[src/rtl/uart_rx_pkg.sv]
// Shared definitions for the UART receive path.
//   PRESCALE_8/16/32 : legal oversampling ratios
//   BIT_CNT_W        : width of the frame bit index (bit_counter)
//   prescale_eff()   : maps any Prescale value to the ratio actually used
package uart_rx_pkg;

  localparam int unsigned PRESCALE_8  = 8;
  localparam int unsigned PRESCALE_16 = 16;
  localparam int unsigned PRESCALE_32 = 32;
  localparam int unsigned BIT_CNT_W   = 4;

  // Unsupported ratios fall back to 8 so the edge counter always has a
  // reachable last edge.
  function automatic logic [5:0] prescale_eff(input logic [31:0] prescale);
    if (prescale == PRESCALE_16)      prescale_eff = 6'(PRESCALE_16);
    else if (prescale == PRESCALE_32) prescale_eff = 6'(PRESCALE_32);
    else                              prescale_eff = 6'(PRESCALE_8);
  endfunction

endpackage

[src/rtl/uart_rx_shift_reg.sv]
// Data shift register with a saturating capture count.
//   clk, rst   : clock, synchronous active-high reset
//   abort      : clears register and count (receiver left the data phase)
//   clr_cnt    : clears only the count (frame closed)
//   cap        : shift bit_in in at this edge
//   bit_in     : sampled data bit
//   shift      : current shift register contents
//   full       : DATA_WIDTH bits captured since the last clear
module uart_rx_shift_reg #(
  parameter int unsigned DATA_WIDTH = 8,
  parameter bit          LSB_FIRST  = 1'b1
) (
  input  logic                  clk,
  input  logic                  rst,
  input  logic                  abort,
  input  logic                  clr_cnt,
  input  logic                  cap,
  input  logic                  bit_in,
  output logic [DATA_WIDTH-1:0] shift,
  output logic                  full
);

  localparam int unsigned CNT_W = $clog2(DATA_WIDTH + 1);

  logic [CNT_W-1:0]      cnt;
  logic [DATA_WIDTH-1:0] shift_nxt;

  // NOTE: every always_comb output gets a default first so no latch is inferred.
  always_comb begin
    shift_nxt = shift;
    if (LSB_FIRST) shift_nxt = {bit_in, shift[DATA_WIDTH-1:1]};
    else           shift_nxt = {shift[DATA_WIDTH-2:0], bit_in};
  end

  // NOTE: sequential state uses non-blocking assignments so all registers
  // update together on the edge.
  always_ff @(posedge clk) begin
    if (rst || abort) begin
      shift <= '0;
      cnt   <= '0;
    end else if (clr_cnt) begin
      // A capture coinciding with the frame close is dropped.
      cnt <= '0;
    end else if (cap) begin
      shift <= shift_nxt;
      if (cnt != CNT_W'(DATA_WIDTH)) cnt <= cnt + CNT_W'(1);
    end
  end

  assign full = (cnt == CNT_W'(DATA_WIDTH));

endmodule

[src/rtl/uart_rx_deser_param.sv]
// UART RX deserializer: captures data bits at the last oversampling edge of
// each bit, loads a holding register on the frame-accept pulse and keeps a
// valid flag until the consumer acknowledges it.
//   CLK, RST     : clock, synchronous active-high reset
//   deser_en     : data/parity phase active; low aborts a partial word
//   sampled_bit  : majority-voted bit
//   Prescale     : oversampling ratio (8/16/32, anything else acts as 8)
//   edge_counter : oversample edge index
//   bit_counter  : frame bit index, 0 = start, 1..DATA_WIDTH = data
//   frame_ok     : frame accepted pulse
//   data_ack     : consumer has taken P_Data
//   P_Data       : holding register
//   P_Valid      : P_Data unread
//   overrun      : pulse, unread word replaced
//   short_frame  : pulse, frame_ok with fewer than DATA_WIDTH bits
// Optional macro UART_DESER_PARITY_EN adds PAR_TYP (0 even, 1 odd) and par_err.
module uart_rx_deser_param
  import uart_rx_pkg::*;
#(
  parameter int unsigned DATA_WIDTH = 8,
  parameter bit          LSB_FIRST  = 1'b1,
  parameter int unsigned PRESCALE_W = 6
) (
  input  logic                  CLK,
  input  logic                  RST,
  input  logic                  deser_en,
  input  logic                  sampled_bit,
  input  logic [PRESCALE_W-1:0] Prescale,
  input  logic [4:0]            edge_counter,
  input  logic [BIT_CNT_W-1:0]  bit_counter,
  input  logic                  frame_ok,
  input  logic                  data_ack,
  output logic [DATA_WIDTH-1:0] P_Data,
  output logic                  P_Valid,
  output logic                  overrun,
  output logic                  short_frame
`ifdef UART_DESER_PARITY_EN
  ,
  input  logic                  PAR_TYP,
  output logic                  par_err
`endif
);

  logic [4:0]            last_edge;
  logic                  on_edge;
  logic                  in_data;
  logic                  cap;
  logic                  full;
  logic                  load;
  logic [DATA_WIDTH-1:0] shift;

  assign last_edge = 5'(prescale_eff(32'(Prescale)) - 6'd1);
  assign on_edge   = deser_en && (edge_counter == last_edge);
  assign in_data   = (bit_counter != '0) &&
                     (bit_counter <= BIT_CNT_W'(DATA_WIDTH));
  assign cap       = on_edge && in_data;
  assign load      = frame_ok && full;

  uart_rx_shift_reg #(
    .DATA_WIDTH (DATA_WIDTH),
    .LSB_FIRST  (LSB_FIRST)
  ) u_shift (
    .clk     (CLK),
    .rst     (RST),
    .abort   (!deser_en),
    .clr_cnt (frame_ok),
    .cap     (cap),
    .bit_in  (sampled_bit),
    .shift   (shift),
    .full    (full)
  );

  // NOTE: the data holding register is reset as well, so P_Data never shows
  // stale or unknown contents after reset.
  always_ff @(posedge CLK) begin
    if (RST) begin
      P_Data      <= '0;
      P_Valid     <= 1'b0;
      overrun     <= 1'b0;
      short_frame <= 1'b0;
    end else begin
      overrun     <= 1'b0;
      short_frame <= 1'b0;
      if (load) begin
        P_Data  <= shift;
        P_Valid <= 1'b1;
        // An ack in the load cycle means the old word was consumed.
        overrun <= P_Valid && !data_ack;
      end else begin
        if (frame_ok) short_frame <= 1'b1;
        if (data_ack) P_Valid     <= 1'b0;
      end
    end
  end

`ifdef UART_DESER_PARITY_EN
  logic par_bit;
  logic at_par;

  assign at_par = on_edge && (bit_counter == BIT_CNT_W'(DATA_WIDTH + 1));

  always_ff @(posedge CLK) begin
    if (RST) begin
      par_bit <= 1'b0;
      par_err <= 1'b0;
    end else begin
      if (at_par) par_bit <= sampled_bit;
      if (load)          par_err <= ((^shift) ^ par_bit) != PAR_TYP;
      else if (data_ack) par_err <= 1'b0;
    end
  end
`endif

endmodule

[config.mk]
export PLATFORM = ihp-sg13g2
export DESIGN_NAME = uart_rx_deser_param
export DESIGN_NICKNAME = d
export VERILOG_FILES = /design/src/rtl/uart_rx_pkg.sv /design/src/rtl/uart_rx_shift_reg.sv /design/src/rtl/uart_rx_deser_param.sv
export SDC_FILE = /design/constraint.sdc
export NUM_CORES = 1
export LEC_CHECK = 0
export ABC_CLOCK_PERIOD_IN_PS = 1950
export BUFFER_PORTS_ARGS = -buffer_cell sg13g2_buf_2
export CORE_AREA = 24 24 87 90
export CTS_BUF_LIST = sg13g2_buf_16
export CTS_CLUSTER_DIAMETER = 80
export DETAILED_ROUTE_END_ITERATION = 8
export DIE_AREA = 0 0 111 114
export HOLD_SLACK_MARGIN = 0.05
export PLACE_DENSITY = 0.78
export SLEW_MARGIN = 20
export SYNTH_ARGS = -nofsm -noshare
export SYNTH_HDL_FRONTEND = slang
export SYNTH_SLANG_ARGS = --single-unit
export TNS_END_PERCENT = 30
[constraint.sdc]
create_clock -name CLK -period 1.95 [get_ports CLK]
set_input_delay 0.0975 -clock CLK [delete_from_list [all_inputs] [get_ports CLK]]
set_output_delay 0.0975 -clock CLK [all_outputs]
set_load 0.1 [all_outputs]
Word-level counts from Yosys, hierarchy flattened
Cells that the tools add are included.

word-level totals
  register bits = 23
  input port bits = 21

operators by class
  $add $sub $neg = 2
  magnitude comparators = 1
  equality and inequality tests = 5
  mux-type cells = 5
  bitwise logic cells = 2
  reduce and logical (&&, ||, !) cells = 15

operator list
  operator                                          number
  == test 6 x 5 -> 1 bit, second input constant     1
  == test 6 bit, second input constant              1
  OR reduction 2 bit                                3
  == test 5 bit                                     1
  logical AND 1 bit                                 5
  2-to-1 mux 5 bit                                  1
  subtractor 5 x 1 -> 5 bit, second input constant  1
  adder 4 x 1 -> 4 bit, second input constant       1
  == test 4 bit, second input constant              1
  <= comparator 4 bit, second input constant        1
  2-to-1 mux 4 bit                                  1
  inequality test 4 bit, second input constant      1
  AND reduction 2 bit                               2
  nonzero test 4 bit                                1
  2-to-1 mux 1 bit                                  3
  zero test 1 bit                                   2
  inverter 1 bit                                    2
  nonzero test 2 bit                                1
  logical OR 1 bit                                  1

Depth between registers and ports, before layout
Gate-level depths: netlist of run 1.

  word-level depth = 8
  gate-level depth with buffers = 6
  mapped depth without buffers = 5

By module
Synthesis of run 1 repeated with hierarchy kept, for this count alone.

unflattened totals
  cells, all modules = 116
  area, all modules = 1,995.8 sq um

by module, submodules not included
  module               times used  cells each  area an instance (sq um)  sequential area each (sq um)
  uart_rx_shift_reg    1           54          1,003.4                   587.9
  uart_rx_deser_param  1           62          992.5                     538.9

Worst setup path before layout of run 1
Ideal clock, no wire load.

  path type = input-to-reg
  from = input port Prescale[2]
  to = register u_shift.shift[1]
  library setup time = 118 ps
  arrival = 928 ps
  path slack = 905 ps
  stages on the path = 6
  cells stage by stage = nor4_2 -> a21oi_2 -> nor4_2 -> nand3_1 -> buf_4 -> mux2_1

on the way
  longest elaborated chain between the ends = 8

RTL lines
  element                                   RTL line                   RTL
  from (decl)                               uart_rx_deser_param.sv:28  input logic [PRESCALE_W-1:0] Prescale,
  == test 6 bit                             uart_rx_pkg.sv:16          else if (prescale == PRESCALE_32) prescale_eff = 6'(PRESCALE_32);
  2-to-1 mux 4 bit                          uart_rx_pkg.sv:16
  2-to-1 mux 5 bit (*)                      uart_rx_pkg.sv:15          if (prescale == PRESCALE_16) prescale_eff = 6'(PRESCALE_16);
  subtractor 5 x 1 -> 5 bit (*)             uart_rx_deser_param.sv:52  assign last_edge = 5'(prescale_eff(32'(Prescale)) - 6'd1);
  == test 5 bit (*)                         uart_rx_deser_param.sv:53  assign on_edge = deser_en && (edge_counter == last_edge);
  logical AND 1 bit (*)                     uart_rx_deser_param.sv:53
  logical AND 1 bit (*)                     uart_rx_deser_param.sv:56  assign cap = on_edge && in_data;
  AND reduction 2 bit (no source line) (*)  --
  to (signal assigned)                      uart_rx_shift_reg.sv:45    shift <= shift_nxt;
  to (decl)                                 uart_rx_shift_reg.sv:19    output logic [DATA_WIDTH-1:0] shift,

Every way passes the cells marked *; elsewhere a longest branch is shown, timed or not.
A chain may end at the register's enable or synchronous reset.

Worst setup path in the final report of run 1
Ends and elaborated chain as after synthesis.

==> qor.yml, run 1 <==
ioPinCount: 32
hold_path_class: "primary input to flop"
cts.sinks: 23
yosysSeqAreaShare: 0.553
worst_slew_pin_slew_ns: 0.419
seq_power_share: 0.537
period_minus_slack_ns: 1.36
comb_power_share: 0.035
layout_commonest_cell: "buf_2"
syn_area_sq_mm: 0.00204
leakagePower_nw: 84.6
drv_slew: 0
num_vias: 885
tap_cells: 0
grt_max_degree: 9
cap_violations: 0
cpMaxStageDelayCell: "nand3_1"
antenna_cells: 0
p_int_w: 0.00103
worstPathCellList: "buf_2, nor4_2, a21oi_2, nor4_2, nand3_1, mux2_1"
wl_mm: 3.92
drc: 0
clk_pin_slew_worst_paths_ns: 0.02
crit_arrival_ns: 1.37
reg2reg_to: "P_Data[7]$_SDFFE_PP0P_"
h-tree-depth: 2
cts-root-buf: "buf_16"
routed.top_layer: "Metal4"
startpoint: "Prescale[2]"
wl_per_cell_um: 22.9
crit_top_cell: "nor4_2"
required_ns: 1.96
fill_cells: 184
drive_gt1_frac: 0.228
cts_buffer_depth: 2
syn_to_final_growth_pct: 32.7
holdBufCountCts: 0
grt_pass1_vias: 965
min_period_over_period: 0.695
die_x_um: 111
fin_cells: 171
syn_area_per_cell_sq_um: 18.2
post_cts.repair.setup_buffers: 0
critPathCaptureType: "flop"
yosysWarnings: 1
antenna_found_initial: 0
cts_buffers: 5
synth_cells: 112
rsz0062_at_grt: "no"
drt-initial-drc-count: 66
hold_viol_final: 0
clock_latency_ns: 0.13
dr.pass1.iters: 4
swShare: 0.135
wl_metal2_mm: 2.12
rows: 16
drv_fanout: 0
start_util: 0.536
synth-seq-cells: 23
switching_power_w: 0.000161
clock_skew_ns: 0.000967
dieHeight_um: 114
crit_type: "primary input to flop"
final_util: 0.711
tritoncts: "done"
r2r_slack_ns: 0.99
max_stage_delay_ns: 0.43
viasPerCell: 5.18
crit_end: "u_shift.shift[1]$_SDFFE_PP0P_"
whs_ns: 0.126
p_per_area_mw_per_mm2: 441
startpoint_type: "primary input"
cts_resized: 0
r2r-start: "u_shift.cnt[1]$_SDFFE_PP0P_"
wl_metal3_mm: 1.72
nets: 193
clockPowerShare: 0.428
place_hpwl_mm: 3.24
vdd_drop_max_mv: 3.43
setup_violations: 0
grt_use_total: 0.0472
overflow: 0
placed_cells: 165
metal4_length_um: 82
layout_common_cells: "buf_2, dfrbpq_1, tiehi"
synthDistinctLibCells: 20
setup_tns_ns: 0
max-slew-margin-rel: 0.833
numPortBuffers: 31
cp_max_fo: 8
fmax_mhz: 737
total_power_w: 0.00119
r2r_cells: 5
place_congestion: 0.572
outcome: "finished clean"
grt_pass1_wl_mm: 6.27
design.die.area_sq_mm: 0.0127
core_sq_mm: 0.00380
antenna_left: 0
[per-layer routing]
| metal | global-route usage | vias up |
|---|---|---|
| Metal1 | - | 493 |
| Metal2 | 0.128 | 374 |
| Metal3 | 0.0693 | 18 |
| Metal4 | 0 | 0 |
| Metal5 | 0 | - |
[sequential cells by signal (all words and copies together), names as in the netlist]
register	cells
u_shift.shift	8
P_Valid	1
u_shift.cnt	4
P_Data	8
short_frame	1
overrun	1
[cell usage after synthesis]
cell | n | area (sq um)
and2_1 | 15 | 136
mux2_1 | 12 | 218
xor2_1 | 2 | 29.0
a21oi_1 | 9 | 81.6
nor4_2 | 2 | 43.5
buf_4 | 1 | 14.5
nor2_1 | 5 | 36.3
buf_1 | 3 | 21.8
and3_1 | 1 | 12.7
a21oi_2 | 1 | 14.5
nand3_1 | 2 | 18.1
nand2_1 | 19 | 138
nand2b_1 | 1 | 9.07
nor3_1 | 5 | 45.4
nand4_1 | 3 | 32.7
nor2b_1 | 3 | 27.2
inv_1 | 3 | 16.3
dfrbpq_1 | 23 | 1130
o21ai_1 | 1 | 9.07
tiehi | 1 | 7.26
[cell families (layout without fill, tap and decap cells)]
group	after synthesis	in the layout	share of synthesized area
AND/OR/NAND/NOR	56	56	0.245
flip-flops	23	23	0.553
multiplexers	12	12	0.107
AO/OA/AOI/OAI	11	11	0.0516
buffers and inverters	7	44	0.0258
XOR/XNOR	2	2	0.0142
other	1	23	0.00356
[cell type report]
| type | count | area, sq um | area share |
|---|---|---|---|
| clock buffers | 5 | 227 | 0.0839 |
| clock inverters | 1 | 5.44 | 0.00201 |
| inverters | 3 | 16.3 | 0.00604 |
| multi-input cells | 81 | 851 | 0.315 |
| flip-flops and latches | 23 | 1130 | 0.417 |
| tie cells | 23 | 167 | 0.0617 |
| repair buffers | 35 | 310 | 0.115 |
[power groups by stage]
| stage | Clock [W] | Combinational, W | Sequential [W] |
|---|---|---|---|
| global placement | 0 | 0.0000380 | 0.000646 |
| floorplan | 0 | 0.0000176 | 0.000649 |
| CTS | 0.000517 | 0.0000398 | 0.000641 |
| finish | 0.000511 | 0.0000412 | 0.000641 |
| global route | 0.000532 | 0.0000460 | 0.000641 |
| detailed placement | 0 | 0.0000397 | 0.000646 |
[per-stage QoR]
step	worst slack [ns]	area, sq um
after floorplan	0.905	2200
after global placement	0.541	2470
after detailed placement	0.472	2470
after CTS	0.611	2700
after global routing	0.496	2700
final	0.594	2700
[worst max-delay path: cells and delay by family]
family                 cells  cell delay (ns)
AO/OA/AOI/OAI              1             0.10
AND/OR/NAND/NOR            3             0.89
buffers and inverters      1             0.06
multiplexers               1             0.22
[worst min-delay path by stage]
stage / from / to / slack [ns] / depth (start not counted)
global placement: RST / P_Valid$_SDFFE_PP0P_ / 0.25 / 2
CTS: RST / P_Valid$_SDFFE_PP0P_ / 0.12 / 2
floorplan: RST / overrun$_SDFF_PP0_ / 0.16 / 1
detailed placement: RST / P_Valid$_SDFFE_PP0P_ / 0.27 / 2
finish: RST / P_Valid$_SDFFE_PP0P_ / 0.13 / 2
global route: RST / short_frame$_SDFF_PP0_ / 0.14 / 2
Power figures use the tool's default switching activity.
==> inputs of run 2 (changes only) <==
- ABC_AREA: unset -> 1
- ABC_CLOCK_PERIOD_IN_PS: 1950 -> 1300
- CORE_AREA: 24 24 87 90 -> unset
- CORE_MARGIN: unset -> 24
- CORE_UTILIZATION: unset -> 54
- DIE_AREA: 0 0 111 114 -> unset
- PLACE_DENSITY: 0.78 -> 0.79
- clock period: 1.95 -> 1.3 ns (I/O delays scaled with it)
==> run 2 against run 1 <==
  * Sequential share of layout area down 3.5 points
  * Area after synthesis increased by 11%
  * Die area is 0.38% higher
  * Sequential cell count stayed put
  * Largest power group unchanged
==> qor.yml, run 2 <==
synth_common_cells: "nand2_1, inv_1, nor2_1"
tritoncts: "done"
synthDistinctLibCells: 22  # +10%
vdd_drop_max_mv: 7.84  # +130%
ys.flop_type: "dfrbpq_1"
worstPathCellList: "inv_1, nand3_1, nor2_2, inv_1, nor2_1, inv_2, nor2_2, inv_2, buf_2, o21ai_1"
numPortBuffers: 31  # unchanged
layout_common_cells: "nand2_1, buf_2, inv_1"
grt_pass1_wl_mm: 6.53  # +4.1%
drv_fanout: 0  # unchanged
design.die.area_sq_mm: 0.0127  # +0.38%
place_hpwl_mm: 3.51  # +8.4%
fill_cells: 172  # -6.5%
core_sq_mm: 0.00389  # +2.3%
fmax_mhz: 875
num_vias: 1120  # +27%
max-slew-margin-rel: 0.913  # +0.0804
crit_type: "flop to flop"
rows: 16  # unchanged
cap_violations: 0  # unchanged
place_congestion: 0.550  # -3.8%
drt-initial-drc-count: 78  # +18%
synth_cells: 164  # +46%
cts-root-buf: "buf_16"
syn_area_per_cell_sq_um: 13.8  # -24%
synth-seq-cells: 23  # unchanged
dieHeight_um: 113  # -1.1%
setup_violations: 0  # unchanged
whs_ns: 0.0939  # -0.0323 ns
clock_latency_ns: 0.13  # about the same
ioPinCount: 32  # unchanged
multiInputGateArea_sq_um: 931  # +9.4%
period_minus_slack_ns: 1.14
holdBufCountCts: 0  # unchanged
drc: 0  # unchanged
wl_mm: 4.24  # +8.1%
yosysTopAreaCell: "dfrbpq_1"
clock_skew_ns: 0.00201  # +0.00104 ns
final_area_sq_mm: 0.00295  # +9.1%
cts.sinks: 23  # unchanged
synth_top_area_share: 0.498  # -0.0546
antenna_cells: 0  # unchanged
tap_cells: 0  # unchanged
required_ns: 1.30  # -0.66 ns
hold_path_class: "primary input to flop"
crit_family: "buffers and inverters"
crit_arrival_ns: 1.14  # -0.23 ns
cpMaxStageDelayCell: "dfrbpq_1"
wl_per_cell_um: 18.6  # -19%
yosysWarnings: 1  # unchanged
drv_slew: 0  # unchanged
p_per_area_mw_per_mm2: 612  # +39%
syn_area_sq_mm: 0.00226  # +11%
max_stage_delay_ns: 0.20  # -0.23 ns
drive_gt1_frac: 0.224  # -0.00439
leakagePower_nw: 79.3  # -6.3%
worst-path-buf-inv: 5  # +4
largestRegisters: "P_Data x8, u_shift.shift x8, u_shift.cnt x4"
startpoint_type: "flop"
die_x_um: 113  # +1.5%
nets: 250  # +30%
cp_max_fo: 6  # -2
overflow: 0  # unchanged
viasPerCell: 4.91  # -5.1%
grt_pass1_vias: 1079  # +12%
grt_max_degree: 9  # unchanged
antenna_left: 0  # unchanged
hold_viol_final: 0  # unchanged
yosysSeqAreaShare: 0.498  # -0.0546
synth_area_leaders: "dfrbpq_1, nand2_1, nor2_1"
critPathCaptureType: "flop"
synth_most_common_cell: "nand2_1"
setup_tns_ns: 0  # unchanged
grt_use_total: 0.0474  # +0.000164
seqCellArea_sq_mm: 0.00113  # unchanged
worst_slew_pin_slew_ns: 0.217  # -0.202 ns
clk_pin_slew_worst_paths_ns: 0.02  # about the same
dr.pass1.iters: 4  # unchanged
min_period_over_period: 0.880
dpl-instance-area_sq_mm: 0.00271  # +9.6%
antenna_found_initial: 0  # unchanged
layout_commonest_cell: "nand2_1"
syn_to_final_growth_pct: 30.5
rsz0062_at_grt: "no"
h-tree-depth: 2  # unchanged
cts_buffers: 5  # unchanged
cts_buffer_depth: 2  # unchanged
outcome: "finished clean"
start_util: 0.581  # +0.0454
==> run 2: final cells by class <==
| cell class | count | share of cell area |
|---|---|---|
| Clock buffer | 5 | 0.0769 |
| Clock inverter | 1 | 0.00185 |
| Inverter | 28 | 0.0535 |
| Multi-Input combinational cell | 110 | 0.315 |
| Sequential cell | 23 | 0.382 |
| Tie cell | 23 | 0.0566 |
| Timing Repair Buffer | 38 | 0.114 |
==> run 2: final timing paths <==
| kind | cells after the start | endpoint | slack [ns] | from |
|---|---|---|---|---|
| worst min-delay path | 2 | P_Valid$_SDFFE_PP0P_ | 0.09 | RST |
| worst min register to register | 2 | P_Data[0]$_SDFFE_PP0P_ | 0.29 | P_Data[0]$_SDFFE_PP0P_ |
| worst max-delay path | 10 | P_Data[7]$_SDFFE_PP0P_ | 0.16 | u_shift.cnt[0]$_SDFFE_PP0P_ |
| worst max register to register | 10 | P_Data[7]$_SDFFE_PP0P_ | 0.16 | u_shift.cnt[0]$_SDFFE_PP0P_ |
==> run 2: where the power goes <==
group / total (W) / internal [W] / switching (W)
registers: 0.000962 / 0.000962 / 0.000000402
logic: 0.0000726 / 0.0000282 / 0.0000443
clock network: 0.000771 / 0.000562 / 0.000209
total: 0.00181 / 0.00155 / 0.000254
==> run 2: kinds of logic (layout without fill, tap and decap cells) <==
kind of cell / after synthesis / after routing / share of synthesized area
simple gates: 96 / 96 / 0.351
buf+inv: 30 / 72 / 0.0867
flops: 23 / 23 / 0.498
compound gates: 12 / 12 / 0.0482
xor+xnor: 2 / 2 / 0.0128
other cells: 1 / 23 / 0.00321
==> run 2: metal layers <==
layer	vias up	global-route usage	wire length (um)
Metal4	0	0.00114	102
Metal2	464	0.126	2420
Metal5	-	0	0
Metal1	630	-	-
Metal3	26	0.0693	1710
==> run 2: metrics by stage <==
stage / util / power (W) / std cells / worst slack [ns]
floorplan: - / 0.00101 / 186 / 0.367
global placement: 0.696 / 0.00104 / 221 / 0.158
detailed placement: 0.696 / 0.00104 / 221 / 0.115
CTS: 0.756 / 0.00181 / 227 / 0.105
global route: 0.758 / 0.00186 / 228 / 0.0183
finish: 0.758 / 0.00181 / 228 / 0.157
==> run 2: timing repair <==
item                                    in CTS  in global routing
endpoints found under the setup margin       0                  5
setup buffers                                0                  1
resized for setup                            0                  1
==> inputs of run 3 (changes only) <==
- RECOVER_POWER: unset -> 50
==> run 3 against run 2 <==
  * Global-route usage stayed put
  * Maximum frequency grew 0.42%
  * Clock power barely moved
  * Sequential cell count is the same
  * Core utilization fell by 0.61 points
  * Register-to-register slack hardly changed
  * Die area stayed put
  * Via count is 1.2% higher
  * Sequential power is essentially flat
  * Final cell count unchanged
  * Critical path type unchanged
  * Critical endpoint is now P_Data[6]$_SDFFE_PP0P_
  * Largest power group unchanged
==> qor.yml, run 3 (synthesis gave the netlist of run 2 again) <==
cts-root-buf: "buf_16"
clk_pin_slew_worst_paths_ns: 0.02  # about the same
fmax_mhz: 878  # +0.42%
design.die.area_sq_mm: 0.0127  # unchanged
drv_slew: 0  # unchanged
place_congestion: 0.550  # unchanged
cap_violations: 0  # unchanged
startpoint_type: "flop"
drt-initial-drc-count: 57  # -27%
grt_use_total: 0.0474  # unchanged
p_per_area_mw_per_mm2: 617  # +0.74%
multiInputGateArea_sq_um: 931  # unchanged
vdd_drop_max_mv: 7.84  # about the same
layout_commonest_cell: "nand2_1"
tap_cells: 0  # unchanged
crit_arrival_ns: 1.14  # about the same
nets: 250  # unchanged
clock_skew_ns: 0.00203  # +0.0000150 ns
seqCellArea_sq_mm: 0.00113  # unchanged
gr-usage-metal3: 0.0693  # unchanged
final_area_sq_mm: 0.00293  # -0.80%
cts_buffer_depth: 2  # unchanged
required_ns: 1.30  # about the same
dieHeight_um: 113  # unchanged
cp_max_fo: 6  # unchanged
antenna_found_initial: 0  # unchanged
antenna_left: 0  # unchanged
place_hpwl_mm: 3.51  # unchanged
grt_use_metal4: 0.00114  # unchanged
drive_gt1_frac: 0.167  # -0.0570
min_period_over_period: 0.876  # -0.00366
leakagePower_nw: 79.4  # +0.12%
grt_use_metal2: 0.126  # unchanged
outcome: "finished clean"
cts.sinks: 23  # unchanged
hold_viol_final: 0  # unchanged
grt_pass1_vias: 1079  # unchanged
h-tree-depth: 2  # unchanged
tritoncts: "done"
dr.pass1.iters: 4  # unchanged
period_minus_slack_ns: 1.14  # -0.00476 ns
max-slew-margin-rel: 0.827  # -0.0859
die_x_um: 113  # unchanged
setup_violations: 0  # unchanged
cts_buffers: 5  # unchanged
antenna_cells: 0  # unchanged
dpl-instance-area_sq_mm: 0.00271  # unchanged
syn_to_final_growth_pct: 29.5
rsz0062_at_grt: "no"
core_sq_mm: 0.00389  # unchanged
start_util: 0.581  # unchanged
fill_cells: 177  # +2.9%
overflow: 0  # unchanged
grt_max_degree: 9  # unchanged
clock_latency_ns: 0.13  # about the same
largestRegisters: "P_Data x8, u_shift.shift x8, u_shift.cnt x4"
layout_common_cells: "nand2_1, inv_1, nor2_1"
num_vias: 1133  # +1.2%
wl_per_cell_um: 18.5  # -0.24%
wl_mm: 4.23  # -0.24%
hold_path_class: "primary input to flop"
drc: 0  # unchanged
grt-busiest-layer: "Metal2"
numPortBuffers: 31  # unchanged
setup_tns_ns: 0  # unchanged
whs_ns: 0.0937  # -0.000177 ns
crit_type: "flop to flop"
worst_slew_pin_slew_ns: 0.433  # +0.215 ns
grt_pass1_wl_mm: 6.53  # unchanged
viasPerCell: 4.97  # +1.2%
rows: 16  # unchanged
ioPinCount: 32  # unchanged
holdBufCountCts: 0  # unchanged
drv_fanout: 0  # unchanged
critPathCaptureType: "flop"
==> run 3: worst max-delay path: stages (launching register included) <==
cell and delay, ns:
dfrbpq_1 0.20, inv_1 0.06, nand3_1 0.11, nor2_2 0.09, inv_1 0.07, nor2_1 0.08, inv_2 0.07, nor2_2 0.06
inv_2 0.06, buf_2 0.11, o21ai_1 0.09
==> run 3: routing by layer <==
layer   wire length, um  part of all wire
Metal4               78             0.018
Metal2             2410              0.57
Metal5                0                 0
Metal3             1730              0.41
==> run 3: through the flow <==
step                      utilization  power (W)  instances  worst slack, ns
after floorplan                     -    0.00101        186            0.367
final                           0.752    0.00180        228            0.161
after global routing            0.752    0.00185        228           0.0183
after global placement          0.696    0.00104        221            0.158
after CTS                       0.756    0.00181        227            0.105
after detailed placement        0.696    0.00104        221            0.115
==> run 3: final timing paths <==
| kind | depth (start not counted) | end | start | slack (ns) |
|---|---|---|---|---|
| worst max-delay path | 10 | P_Data[6]$_SDFFE_PP0P_ | u_shift.cnt[0]$_SDFFE_PP0P_ | 0.16 |
| worst min-delay path | 2 | P_Valid$_SDFFE_PP0P_ | RST | 0.09 |
| worst max register to register | 10 | P_Data[6]$_SDFFE_PP0P_ | u_shift.cnt[0]$_SDFFE_PP0P_ | 0.16 |
| worst min register to register | 2 | P_Data[4]$_SDFFE_PP0P_ | P_Data[4]$_SDFFE_PP0P_ | 0.29 |
==> run 3: cell type report <==
class	instances	share of cell area
clock buffers	5	0.0775
clock inverters	1	0.00186
inverters	28	0.0539
multi-input cells	110	0.318
flip-flops and latches	23	0.385
tie cells	23	0.0570
repair buffers	38	0.107
==> run 3: what timing repair did <==
action | 4_1_cts | 5_1_grt
gates resized for setup | 0 | 1
setup endpoints to repair | 0 | 5
setup buffers | 0 | 1
hold endpoints to repair | 0 | 0
==> run 3: power by group <==
group          total [W]  internal, W  switching (W)
clock           0.000770     0.000562       0.000208
sequential      0.000962     0.000962    0.000000359
combinational  0.0000720    0.0000275      0.0000445
total            0.00180      0.00155       0.000253
